## src/rtl/bc_pkg.sv

```systemverilog
// Shared types and helpers for the bulls-and-cows engine.
// Contents: FSM state encoding, count-width helper function.
package bc_pkg;

  // 3-bit state encoding, also exported on out_state.
  typedef enum logic [2:0] {
    ST_IDLE   = 3'd0,
    ST_CHK_S  = 3'd1,
    ST_WAIT   = 3'd2,
    ST_CHK_G  = 3'd3,
    ST_CMP    = 3'd4,
    ST_RESULT = 3'd5,
    ST_WIN    = 3'd6,
    ST_LOSE   = 3'd7
  } state_t;

  // Bits needed to hold counts 0..n (at least 1).
  function automatic int unsigned cnt_w(input int unsigned n);
    return (n < 1) ? 1 : $clog2(n + 1);
  endfunction

endpackage

```

## src/rtl/bc_digit_check.sv

```systemverilog
// Combinational code validator: every digit < BASE and all digits pairwise distinct.
// Ports: code (DIGITS*DIGIT_W packed digits, digit i at [i*DIGIT_W +: DIGIT_W]),
//        valid_c (1 = legal code).
module bc_digit_check #(
  parameter int unsigned DIGITS  = 4,
  parameter int unsigned DIGIT_W = 4,
  parameter int unsigned BASE    = 10
) (
  input  logic [DIGITS*DIGIT_W-1:0] code,
  output logic                      valid_c
);

  always_comb begin
    valid_c = 1'b1;
    for (int unsigned i = 0; i < DIGITS; i++) begin
      if (32'(code[i*DIGIT_W +: DIGIT_W]) >= BASE) valid_c = 1'b0;
      for (int unsigned j = i + 1; j < DIGITS; j++) begin
        if (code[i*DIGIT_W +: DIGIT_W] == code[j*DIGIT_W +: DIGIT_W]) valid_c = 1'b0;
      end
    end
  end

endmodule

```

## src/rtl/bulls_cows_engine.sv

```systemverilog
// Bulls-and-cows (1A2B) game engine: loads a secret, validates guesses and
// iteratively scores them one digit per cycle, tracking win/lose.
// Ports: in_clka clock; in_restart sync active-high reset/new game;
//        in_loadtest / in_enter single-cycle load-secret / submit-guess pulses;
//        in_ans code digits; out_Anum/out_Bnum last score; out_state FSM state;
//        out_valid score-updated pulse; out_input_error rejected-code pulse;
//        out_guess_cnt accepted guesses; out_win/out_lose game-end levels.
// Config macro: BC_ATTEMPT_LIMIT_EN enables the MAX_GUESS loss condition.
module bulls_cows_engine
  import bc_pkg::*;
#(
  parameter  int unsigned DIGITS    = 4,
  parameter  int unsigned DIGIT_W   = 4,
  parameter  int unsigned BASE      = 10,
  parameter  int unsigned MAX_GUESS = 8,
  localparam int unsigned CW        = cnt_w(DIGITS),
  localparam int unsigned GW        = cnt_w(MAX_GUESS)
) (
  input  logic                      in_clka,
  input  logic                      in_restart,
  input  logic                      in_loadtest,
  input  logic                      in_enter,
  input  logic [DIGITS*DIGIT_W-1:0] in_ans,
  output logic [CW-1:0]             out_Anum,
  output logic [CW-1:0]             out_Bnum,
  output logic [2:0]                out_state,
  output logic                      out_valid,
  output logic                      out_input_error,
  output logic [GW-1:0]             out_guess_cnt,
  output logic                      out_win,
  output logic                      out_lose
);

  localparam int unsigned N  = DIGITS * DIGIT_W;
  localparam int unsigned IW = $clog2(DIGITS);

  state_t          state;
  logic [N-1:0]    in_reg;
  logic [N-1:0]    secret;
  logic [CW-1:0]   a_acc, b_acc;
  logic [IW-1:0]   idx;
  logic            code_ok;
  logic            lose_q;

  // Single validator serves both secret and guess checks through in_reg.
  bc_digit_check #(
    .DIGITS (DIGITS),
    .DIGIT_W(DIGIT_W),
    .BASE   (BASE)
  ) u_check (
    .code   (in_reg),
    .valid_c(code_ok)
  );

  // Per-cycle scoring of guess digit idx against the whole secret.
  logic [31:0]        sh;
  logic [DIGIT_W-1:0] g_dig, s_dig;
  logic               hit_a, hit_b;
  logic [CW-1:0]      a_nxt, b_nxt;

  always_comb begin
    sh    = 32'(idx) * DIGIT_W;
    g_dig = DIGIT_W'(in_reg >> sh);
    s_dig = DIGIT_W'(secret >> sh);
    hit_a = (g_dig == s_dig);
    hit_b = 1'b0;
    for (int unsigned j = 0; j < DIGITS; j++) begin
      if ((j != 32'(idx)) && (g_dig == secret[j*DIGIT_W +: DIGIT_W])) hit_b = 1'b1;
    end
    a_nxt = a_acc + CW'(hit_a);
    b_nxt = b_acc + CW'(hit_b);
  end

  // Game FSM with registered outputs; score lands on the edge into RESULT.
  always_ff @(posedge in_clka) begin
    if (in_restart) begin
      state           <= ST_IDLE;
      in_reg          <= '0;
      secret          <= '0;
      a_acc           <= '0;
      b_acc           <= '0;
      idx             <= '0;
      out_Anum        <= '0;
      out_Bnum        <= '0;
      out_valid       <= 1'b0;
      out_input_error <= 1'b0;
      out_guess_cnt   <= '0;
      out_win         <= 1'b0;
      lose_q          <= 1'b0;
    end else begin
      out_valid       <= 1'b0;
      out_input_error <= 1'b0;
      case (state)
        ST_IDLE: begin
          if (in_loadtest) begin
            in_reg <= in_ans;
            state  <= ST_CHK_S;
          end
        end
        ST_CHK_S: begin
          if (code_ok) begin
            secret <= in_reg;
            state  <= ST_WAIT;
          end else begin
            out_input_error <= 1'b1;
            state           <= ST_IDLE;
          end
        end
        ST_WAIT: begin
          if (in_enter) begin
            in_reg <= in_ans;
            state  <= ST_CHK_G;
          end
        end
        ST_CHK_G: begin
          if (code_ok) begin
            a_acc <= '0;
            b_acc <= '0;
            idx   <= '0;
            state <= ST_CMP;
          end else begin
            out_input_error <= 1'b1;
            state           <= ST_WAIT;
          end
        end
        ST_CMP: begin
          a_acc <= a_nxt;
          b_acc <= b_nxt;
          if (idx == IW'(DIGITS - 1)) begin
            out_Anum  <= a_nxt;
            out_Bnum  <= b_nxt;
            out_valid <= 1'b1;
            if (out_guess_cnt != GW'(MAX_GUESS)) out_guess_cnt <= out_guess_cnt + GW'(1);
            state <= ST_RESULT;
          end else begin
            idx <= idx + IW'(1);
          end
        end
        ST_RESULT: begin
          if (out_Anum == CW'(DIGITS)) begin
            out_win <= 1'b1;
            state   <= ST_WIN;
          end
`ifdef BC_ATTEMPT_LIMIT_EN
          else if (out_guess_cnt == GW'(MAX_GUESS)) begin
            lose_q <= 1'b1;
            state  <= ST_LOSE;
          end
`endif
          else begin
            state <= ST_WAIT;
          end
        end
        ST_WIN, ST_LOSE: state <= state;
        default: state <= ST_IDLE;
      endcase
    end
  end

  assign out_state = state;

`ifdef BC_ATTEMPT_LIMIT_EN
  assign out_lose = lose_q;
`else
  // No attempt limit: the loss flag can never rise.
  assign out_lose = 1'b0;
`endif

endmodule

```

## config.mk

```make
export PLATFORM = asap7
export DESIGN_NAME = bulls_cows_engine
export DESIGN_NICKNAME = d
export VERILOG_FILES = /design/src/rtl/bc_pkg.sv /design/src/rtl/bc_digit_check.sv /design/src/rtl/bulls_cows_engine.sv
export SDC_FILE = /design/constraint.sdc
export NUM_CORES = 1
export LEC_CHECK = 0
export ABC_AREA = 0
export BUFFER_PORTS_ARGS = -buffer_cell BUFx2_ASAP7_75t_R
export CAP_MARGIN = 25
export CORE_MARGIN = 2
export CORE_UTILIZATION = 30
export CORNER = WC
export CTS_BUF_LIST = BUFx8_ASAP7_75t_R
export DETAILED_ROUTE_END_ITERATION = 8
export GPL_TIMING_DRIVEN = 0
export PLACE_DENSITY = 0.6
export SYNTH_ARGS = -nofsm -noshare
export SYNTH_HDL_FRONTEND = slang
export SYNTH_SLANG_ARGS = --single-unit
```

## constraint.sdc

```tcl
# times in ps, capacitances in fF
create_clock -name in_clka -period 810 [get_ports in_clka]
set_clock_uncertainty 20 [all_clocks]
set_input_delay 40.5 -clock in_clka [delete_from_list [all_inputs] [get_ports in_clka]]
set_output_delay 40.5 -clock in_clka [all_outputs]
set_load 5 [all_outputs]
```

==> key figures, run 1 <==
CTS
  – Hold-fix buffer count after cts: 0
  – TritonCTS Buffers: 5
  – H-tree Lvls: 2
  – CTS tree: done
  – Clk sinks: 56
  – Post-CTS Setup Bufs: 0
  – Clock Path Buffers: 2
  – Worst-path clk slew: ~32 ps
  – Root buf cell: BUFx8
  – Clock latency on the worst-skew pair: 73 ps
  – Post-CTS resize count: 0

Job
  – Maxcap violations: 0

Power and ir drop
  – Clock Power Share: 14.2%
  – Internal Power: 0.179 mW
  – Psw: 0.0916 mW
  – Pwr per Cell Area: 4310 nW/µm²
  – Sw Share: 33.7%
  – Logic pwr share: 52.9%
  – Pleak: 862 nW
  – Sequential share of power: approximately 33%
  – VDD IR max: 1140 µV

Critical path
  – Type of origin of the critical path: register
  – Critical Path End Type: register
  – CP Launch Point: idx[0]$_SDFFE_PP0P_
  – CP max FO: 10
  – Reg2reg path depth: 11
  – Setup CP Type: register to register
  – Worst r2r src: idx[0]$_SDFFE_PP0P_
  – Minimum setup slack among reg-to-reg paths: 167 ps
  – R2R Path End: out_Bnum[1]$_SDFFE_PP0P_
  – Worst path slowest cell: AOI211x1
  – CP arrival: 680 ps
  – Data required time at the worst endpoint: 847 ps
  – Crit path largest cell delay: slightly below 100 ps
  – Buf/Inv on CP: 5
  – Top cell family by delay on the critical path: compound AO/OA/AOI/OAI gates
  – CP Cell Sequence: BUFx12f -> BUFx12f -> BUFx4f -> INVx2 -> OA21x2 -> OA211x2 -> AO32x1 -> AOI211x1 -> OR2x2 -> AO32x1 -> BUFx3

Route
  – Wl on M2: 531 µm
  – Via density: 6.55
  – M4 wire len: 70 µm
  – Vias: 4016
  – First drt pass iteration count: 4
  – Routed Antenna Nets: 0
  – Avg WL per Cell: 1.94 µm
  – WL final: about 1200 µm
  – DRT iter0 DRCs: 130
  – M3 WL: 564 µm
  – Remaining DRCs: 0

Floorplanning
  – Total die area: 314 µm²
  – Initial Utilization: 30.7%
  – # IOs: 37
  – Chip height: 17.7 µm
  – Die W: 17.7 µm
  – Placement Rows: 50
  – Core area: 184 µm²

Cells and area
  – Share of layout cells above drive strength 1: 48.9%
  – Layout fillers: 894
  – Most common cell after layout, fill and taps aside: BUFx2
  – Fin area: 63.1 µm²
  – Nets: 532
  – Most frequent cells in the layout: BUFx2, DFFHQNx1, OA211x2
  – Antenna diodes: 0
  – Area growth syn-to-layout: 11.5%

Yosys
  – Synth Instances: 470
  – Synthesized area per cell: 0.120 µm²
  – Synthesis Warnings: 1
  – Register area share after synthesis: between 20 and 30%
  – Syn nets: between 400 and 500
  – Seq cells post-synth: 56
  – Mapped Area: 56.6 µm²
  – Yosys cell types: 34

Place
  – DPL Wire Length: 901 µm
  – Placed cell areas: between 60 and 70 µm²
  – PortBufs: 35
  – Routability congestion estimate: approximately 0.57

Global route
  – GRT overflow: 0
  – Vias in the first global route: 3695
  – First-pass GRT wire length: 1850 µm
  – Largest net degree at the start of global routing: 17
  – GRT Overall Usage: 4.44%

Timing
  – Setup TNS: 0 ps
  – Final setup fails: 0
  – Worst Max-Slew Pin Slew: ~200 ps
  – Hold Vio Cnt, Final: 0
  – Tcrit/Tclk final: approximately four fifths
  – Post-route minimum period: 643 ps
  – Final count of pins violating max slew: 0
  – RSZ-0062 raised after global routing: false
  – Max frequency: 1.55 GHz
  – Max-slew headroom: between 30% and 40%

Hold path
  – Sink of the worst hold path: b_acc[1]$_SDFFE_PP0P_
  – Min-delay worst type: input port to register
  – Hold Crit Start: in_restart
  – Hold depth: 3

Outcome
  – Status: finished, final reports clean
-- cells in the mapped netlist (all sizes together) --
library cell	instances	share of area, %
AOI22	1	0.26
OA31	1	0.39
OR3	13	2.0
INV	50	3.9
AO22	3	0.70
OA21	14	2.5
AO21	16	2.5
AND2	9	1.4
AO32	2	0.41
XNOR2	17	4.8
AND5	1	0.21
OR5	1	0.21
XOR2	27	7.7
AND3	20	3.1
OR2	13	2.0
OAI21	12	2.5
AOI21	4	0.82
AND4	6	1.1
NAND2	43	6.6
AO221	5	1.3
NOR2	18	2.9
OA211	52	11
OR4	9	1.6
AOI211	1	0.31
BUF	73	11
NOR3	2	0.57
DFFHQN	56	29
TIELO	1	0.077
-- metal layers --
metal,global-route usage [%],vias up,part of all wire [%]
M7,0,-,0
M2,10.5,2199,45
M6,0,0,0
M5,0.708,0,1.7
M4,1.34,23,5.9
M3,8.89,172,48
M1,-,1622,-
-- through the flow --
| stage | setup WS (ps) | hold slack (ps) | utilization, % | power (mW) | instances |
|---|---|---|---|---|---|
| after floorplan | 205 | 53.7 | - | 0.219 | 470 |
| after global placement | 173 | 59.2 | 33.6 | 0.234 | 605 |
| after detailed placement | 170 | 60.2 | 33.6 | 0.235 | 605 |
| after CTS | 171 | 14.8 | 34.2 | 0.272 | 613 |
| after global routing | 152 | 15.9 | 34.2 | 0.281 | 613 |
| final | 167 | 12.7 | 34.2 | 0.272 | 613 |
-- logic make-up after synthesis --
family | synth area share, %
AO/OA/AOI/OAI | 22.4
AND/OR/NAND/NOR | 21.7
other | 0.0773
buffers and inverters | 14.5
XOR/XNOR | 12.5
flip-flops | 28.9
-- power by group through the flow --
stage                     clock network (mW)  logic, mW  registers (mW)
after detailed placement                   0      0.143          0.0920
after global placement                     0      0.142          0.0920
after global routing                  0.0410      0.150          0.0900
after CTS                             0.0393      0.144          0.0895
final                                 0.0386      0.144          0.0894
after floorplan                            0      0.128          0.0909
-- final cells by class --
class                           count  area, µm²  area share [%]
Buffer                             73       5.98            9.48
Clock buffer                        5      0.875            1.39
Tie cell                            1     0.0437          0.0693
Clock inverter                      3      0.175           0.277
Tap cell                          100       2.92            4.62
Multi-Input combinational cell    290       32.0            50.7
Inverter                           50       2.22            3.51
Timing Repair Buffer               35       2.55            4.04
Sequential cell                    56       16.3            25.9
-- worst reg2reg max path, stage by stage (launching register included) --
cell and delay [ps]:
DFFHQNx1 92, BUFx12f 38, BUFx12f 31, BUFx4f 39, INVx2 40, OA21x2 39, OA211x2 48, AO32x1 50
AOI211x1 98, OR2x2 71, AO32x1 36, BUFx3 26
-- worst max-delay path by stage --
stage / endpoint / slack [ps] / cells past startpoint
2_1_floorplan: out_Bnum[1]$_SDFFE_PP0P_ / 205 / 10
3_3_place_gp: out_Bnum[1]$_SDFFE_PP0P_ / 173 / 11
3_5_place_dp: out_Bnum[1]$_SDFFE_PP0P_ / 170 / 11
4_1_cts: out_Bnum[1]$_SDFFE_PP0P_ / 171 / 11
5_1_grt: out_Bnum[1]$_SDFFE_PP0P_ / 152 / 11
6_report: out_Bnum[1]$_SDFFE_PP0P_ / 167 / 11
Note: power is estimated with default switching activity, not from simulation.
==> run 2: changes to the inputs <==
PLACE_DENSITY = 0.61   (was 0.6)
clock period = 545 ps   (was 810 ps; I/O delays follow)
==> key figures, run 2 (synthesized netlist as in run 1, its figures left out) <==
Outcome
  – Status: finished with violations
  – Failing checks: negative setup slack

Timing
  – Final setup fails: 13 (+13)
  – Post-route minimum period: 583 ps (-60.7 ps)
  – Hold Vio Cnt, Final: 0 (unchanged)
  – Hold WS: 2.17 ps (-10.5 ps)
  – RSZ-0062 raised after global routing: true
  – Worst Max-Slew Pin Slew: 101 ps (-102 ps)
  – Final count of pins violating max slew: 0 (unchanged)
  – Tcrit/Tclk final: 107% (+27 points)
  – Max frequency: 1.72 GHz (+10%)
  – Worst setup margin: -37.7 ps (-204 ps)
  – Max-slew headroom: 68.6% (+32 points)

Critical path
  – CP Capture Point: a_acc[2]$_SDFFE_PP0P_
  – Reg2reg path depth: 11 (unchanged)
  – Data required time at the worst endpoint: 581 ps (-265 ps)
  – Setup CP Type: register to register
  – Type of origin of the critical path: register
  – CP arrival: 619 ps (-61 ps)
  – R2R Path End: a_acc[2]$_SDFFE_PP0P_
  – Critical Path End Type: register
  – CP Launch Point: idx[0]$_SDFFE_PP0P_
  – Minimum setup slack among reg-to-reg paths: -38 ps (-204 ps)
  – CP max FO: 5 (-5)
  – Worst r2r src: idx[0]$_SDFFE_PP0P_

Route
  – Routed Antenna Nets: 0 (unchanged)
  – Vias: 4031 (+0.37%)
  – Remaining DRCs: 0 (unchanged)
  – DRT iter0 DRCs: 82 (-37%)
  – WL final: 1190 µm (about the same)
  – Via density: 6.46 (-1.4%)
  – First drt pass iteration count: 3 (-1)
  – Avg WL per Cell: 1.90 µm (-1.8%)

Global route
  – Vias in the first global route: 3752 (+1.5%)
  – GRT overflow: 0 (unchanged)
  – First-pass GRT wire length: 1900 µm (+2.3%)
  – GRT Overall Usage: 4.54% (+0.10 points)
  – Largest net degree at the start of global routing: 19 (+2)

Power and ir drop
  – Pleak: 943 nW (+9.3%)
  – Internal Power: 0.287 mW (+60%)
  – Sequential share of power: 30.7% (-2.2 points)
  – Psw: 0.147 mW (+60%)
  – Clock Power Share: 14.2% (about the same)
  – VDD IR max: 1700 µV (+48%)
  – Logic pwr share: 55.1% (+2.2 points)
  – Sw Share: 33.8% (+0.094 points)
  – Pwr per Cell Area: 6600 nW/µm² (+53%)

CTS
  – TritonCTS Buffers: 5 (unchanged)
  – Root buf cell: BUFx8
  – Hold-fix buffer count after cts: 0 (unchanged)
  – Clock latency on the worst-skew pair: 75 ps (about the same)
  – H-tree Lvls: 2 (unchanged)
  – Clk sinks: 56 (unchanged)
  – CTS tree: done
  – Clock Path Buffers: 2 (unchanged)
  – Worst-path clk slew: 29 ps (-4 ps)

Hold path
  – Min-delay worst type: input port to register
  – Hold Crit Start: in_restart

Cells and area
  – Share of layout cells above drive strength 1: 51.9% (+3.0 points)
  – Fin util: 35.7% (+1.5 points)
  – Most common cell after layout, fill and taps aside: BUFx2
  – Antenna diodes: 0 (unchanged)
  – Nets: 543 (+2.1%)
  – Area growth syn-to-layout: 16.4%
  – Most frequent cells in the layout: BUFx2, DFFHQNx1, OA211x2

Job
  – Maxcap violations: 0 (unchanged)

Floorplanning
  – Placement Rows: 50 (unchanged)
  – Chip height: 17.7 µm (unchanged)
  – Core area: 184 µm² (unchanged)
  – Total die area: 314 µm² (unchanged)
  – # IOs: 37 (unchanged)
  – Die W: 17.7 µm (unchanged)
  – Initial Utilization: 30.7% (unchanged)

Place
  – PortBufs: 35 (unchanged)
  – Routability congestion estimate: 0.549 (-2.9%)
  – DPL Wire Length: 886 µm (-1.6%)
-- run 2: cell types whose count changed in the layout (fill, tap and decap cells not counted), moves of 3 or more --
cell,delta
BUFx3,+16
BUFx2,-14
NAND2x1,-6
NAND2x2,+6
BUFx6f,+5
BUFx12f,+3
-- run 2: layout make-up --
cell class | count | area [µm²]
Fill cell | 910 | 119
Multi-Input combinational cell | 290 | 32.5
Sequential cell | 56 | 16.3
Buffer | 64 | 5.98
Timing Repair Buffer | 55 | 4.68
Tap cell | 100 | 2.92
Inverter | 50 | 2.23
Clock buffer | 5 | 0.875
Clock inverter | 3 | 0.277
Tie cell | 1 | 0.0437
-- run 2: critical path, cell delays in order, from the launching register on --
cell	delay, ps
DFFHQNx1	83
BUFx12	42
BUFx3	28
NAND2x1	11
OA211x2	62
OR2x2	46
BUFx3	30
XOR2x2	40
OR5x1	90
NOR2x1	38
AND3x1	43
OA21x2	31
-- run 2: worst min-delay path by stage --
stage                       endpoint  slack (ps)  cells after the start
2_1_floorplan  b_acc[1]$_SDFFE_PP0P_          40                      2
3_3_place_gp    out_win$_SDFFE_PP0P_          59                      1
3_5_place_dp    out_win$_SDFFE_PP0P_          60                      1
4_1_cts        b_acc[1]$_SDFFE_PP0P_           1                      3
5_1_grt        b_acc[1]$_SDFFE_PP0P_           4                      3
6_report       b_acc[1]$_SDFFE_PP0P_           2                      3
-- run 2: timing repair --
action	4_1_cts	5_1_grt
endpoints found under the setup margin	28	28
gates cloned	1	1
pin swaps	14	21
setup buffers	14	4
gates resized for setup	25	16
-- run 2: power groups by stage --
stage,clock network (mW),registers [mW],logic (mW)
after floorplan,0,0.135,0.190
after global placement,0,0.137,0.210
after detailed placement,0,0.137,0.212
after CTS,0.0626,0.133,0.234
after global routing,0.0659,0.134,0.250
final,0.0618,0.133,0.239
-- run 2: metrics by stage --
stage	power [mW]	setup TNS (ps)	worst slack, ps	area [µm²]	std cells
after floorplan	0.325	-301	-56.2	56.6	470
after global placement	0.347	-1034	-87.5	62.1	605
after detailed placement	0.349	-1036	-89.7	62.1	605
after CTS	0.430	-244	-34.1	65.3	628
after global routing	0.450	-515	-54.0	65.8	624
final	0.434	-280	-37.7	65.8	624
-- run 2: metal layers --
layer	vias to the layer above	wire, µm	track usage [%]	share of wire, %
M1	1644	-	-	-
M2	2220	518	10.5	44
M3	150	562	8.73	47
M4	17	88	1.85	7.4
M5	0	17	0.961	1.4
M6	0	0	0	0
M7	-	0	0	0
==> run 3: changes to the inputs <==
BUFFER_PORTS_ARGS = -buffer_cell BUFx4_ASAP7_75t_R   (was -buffer_cell BUFx2_ASAP7_75t_R)
CORE_MARGIN = not set   (was 2)
==> key figures, run 3 (synthesized netlist as in run 1, its figures left out) <==
Critical path
  – Critical Path End Type: register
  – CP arrival: 618 ps (about the same)
  – Data required time at the worst endpoint: 582 ps (about the same)
  – Buf/Inv on CP: 3 (unchanged)
  – Crit path largest cell delay: 84 ps (-6 ps)
  – CP max FO: 7 (+2)
  – Setup CP Type: register to register
  – CP Cell Sequence: BUFx12 -> BUFx12f -> NAND2x1 -> OA211x2 -> OR3x1 -> OA211x2 -> AO32x1 -> AOI211x1 -> BUFx6f -> AND3x1 -> OA31x2
  – Top cell family by delay on the critical path: compound AO/OA/AOI/OAI gates
  – CP dominant cell by count: OA211x2
  – Worst path slowest cell: DFFHQNx1
  – Type of origin of the critical path: register

Global route
  – GRT Overall Usage: 5.73% (+1.2 points)
  – Largest net degree at the start of global routing: 19 (unchanged)
  – First-pass GRT wire length: 1850 µm (-2.5%)
  – GRT overflow: 0 (unchanged)
  – Vias in the first global route: 3808 (+1.5%)

CTS
  – Hold-fix buffer count after cts: 0 (unchanged)
  – Clock latency on the worst-skew pair: 73 ps (-2 ps)
  – Clock Path Buffers: 2 (unchanged)
  – TritonCTS Buffers: 5 (unchanged)
  – Clk sinks: 56 (unchanged)
  – Worst-path clk slew: 30 ps (+2 ps)
  – Root buf cell: BUFx8
  – CTS tree: done
  – H-tree Lvls: 2 (unchanged)

Route
  – Wl on M2: 489 µm (-5.6%)
  – DRT iter0 DRCs: 104 (+27%)
  – Vias: 3981 (-1.2%)
  – First drt pass iteration count: 4 (+1)
  – M4 wire len: 80 µm (-9.1%)
  – M3 WL: 563 µm (+0.18%)
  – Via density: 6.43 (-0.44%)
  – WL final: 1140 µm (-3.5%)
  – Routed Antenna Nets: 0 (unchanged)
  – Remaining DRCs: 0 (unchanged)
  – Avg WL per Cell: 1.85 µm (-2.8%)

Floorplanning
  – Core area: 184 µm² (unchanged)
  – Chip height: 15.7 µm (-11%)
  – Initial Utilization: 30.7% (unchanged)
  – Placement Rows: 50 (unchanged)
  – Die W: 15.7 µm (-11%)
  – Total die area: 247 µm² (-21%)
  – # IOs: 37 (unchanged)

Place
  – Placed cell areas: 63.1 µm² (+1.6%)
  – Dpl cells: 605 (unchanged)
  – PortBufs: 35 (unchanged)
  – DPL Wire Length: 843 µm (-4.8%)
  – Routability congestion estimate: 0.570 (+3.8%)
  – Pre-CTS setup slack: -87.1 ps (+2.61 ps)

Timing
  – Hold WS: 4.36 ps (+2.19 ps)
  – Setup TNS: -280 ps (+0.194 ps)
  – Worst setup margin: -36.3 ps (+1.38 ps)
  – Max frequency: 1.72 GHz (+0.24%)
  – Max-slew headroom: 69.0% (+0.41 points)
  – Tcrit/Tclk final: 107% (-0.25 points)
  – Hold Vio Cnt, Final: 0 (unchanged)
  – RSZ-0062 raised after global routing: true
  – Worst Max-Slew Pin Slew: 99.2 ps (-1.31 ps)
  – Final setup fails: 10 (-3)
  – Post-route minimum period: 581 ps (-1.38 ps)
  – Final count of pins violating max slew: 0 (unchanged)

Cells and area
  – Area growth syn-to-layout: 19.0%
  – Nets: 538 (-0.92%)
  – Layout Cells excl Fill: 619 (-0.80%)
  – Most frequent cells in the layout: DFFHQNx1, OA211x2, INVx1
  – Share of layout cells above drive strength 1: 51.8% (-0.078 points)
  – Antenna diodes: 0 (unchanged)
  – Sequential Area: 16.3 µm² (unchanged)
  – Fin area: 67.3 µm² (+2.2%)
  – Layout fillers: 881 (-3.2%)
  – Most common cell after layout, fill and taps aside: DFFHQNx1
  – Area occupied by multi-input gates: 32.8 µm² (+0.85%)
  – Fin util: 36.5% (+0.80 points)

Power and ir drop
  – VDD IR max: 2250 µV (+32%)
  – Pwr Total: 0.443 mW (+2.0%)
  – Pwr per Cell Area: 6580 nW/µm² (-0.22%)
  – Pleak: 998 nW (+5.9%)

Hold path
  – Min-delay worst type: input port to register

Outcome
  – Failing checks: negative setup slack
  – Status: finished with violations

Job
  – Maxcap violations: 0 (unchanged)
==> run 3: changes by cell type in the layout (fill, tap and decap cells not counted), moves of 2 or more <==
| cell | change |
|---|---|
| NAND2x1 | -2 |
| BUFx4 | +35 |
| BUFx2 | -37 |
| BUFx3 | -11 |
| NAND2x2 | +2 |
| BUFx6f | +7 |
==> run 3: area by class of cell <==
class                      count  share of cell area (%)
buffer                        62                    9.03
clock buffer                   5                    1.30
clock inverter                 3                   0.412
inverter                      50                    3.31
multi-input combinational    290                    48.7
sequential                    56                    24.3
tap                          100                    4.33
tie                            1                  0.0650
timing repair buffer          52                    8.58
==> run 3: timing repair <==
action | CTS | global route
setup endpoints to repair | 28 | 28
pin swaps | 19 | 26
setup buffers | 13 | 2
gates resized for setup | 30 | 21
cloned | 1 | 1
==> run 3: tightest hold or removal path, stage by stage <==
cell	delay (ps)
BUFx4	32
NOR2x1	18
AO221x1	41
==> run 3: power by group <==
group	internal [mW]	total, mW	switching, mW
sequential	0.121	0.133	0.0119
combinational	0.146	0.248	0.102
clock	0.0271	0.0613	0.0342
==> run 3: worst paths after layout <==
check / startpoint / to / slack (ps) / depth (start not counted)
max reg2reg: idx[0]$_SDFFE_PP0P_ / b_acc[0]$_SDFFE_PP0P_ / -36 / 11
min reg2reg: out_win$_SDFFE_PP0P_ / out_win$_SDFFE_PP0P_ / 59 / 1
min: in_restart / b_acc[1]$_SDFFE_PP0P_ / 4 / 3
max: idx[0]$_SDFFE_PP0P_ / b_acc[0]$_SDFFE_PP0P_ / -36 / 11
==> run 3: per-layer routing <==
metal | vias up | track usage (%) | share of wire (%)
M4 | 17 | 1.47 | 7.0
M7 | - | 0 | 0
M2 | 2147 | 13.3 | 43
M5 | 0 | 0.929 | 0.96
M1 | 1633 | - | -
M3 | 184 | 12.0 | 49
M6 | 0 | 0 | 0
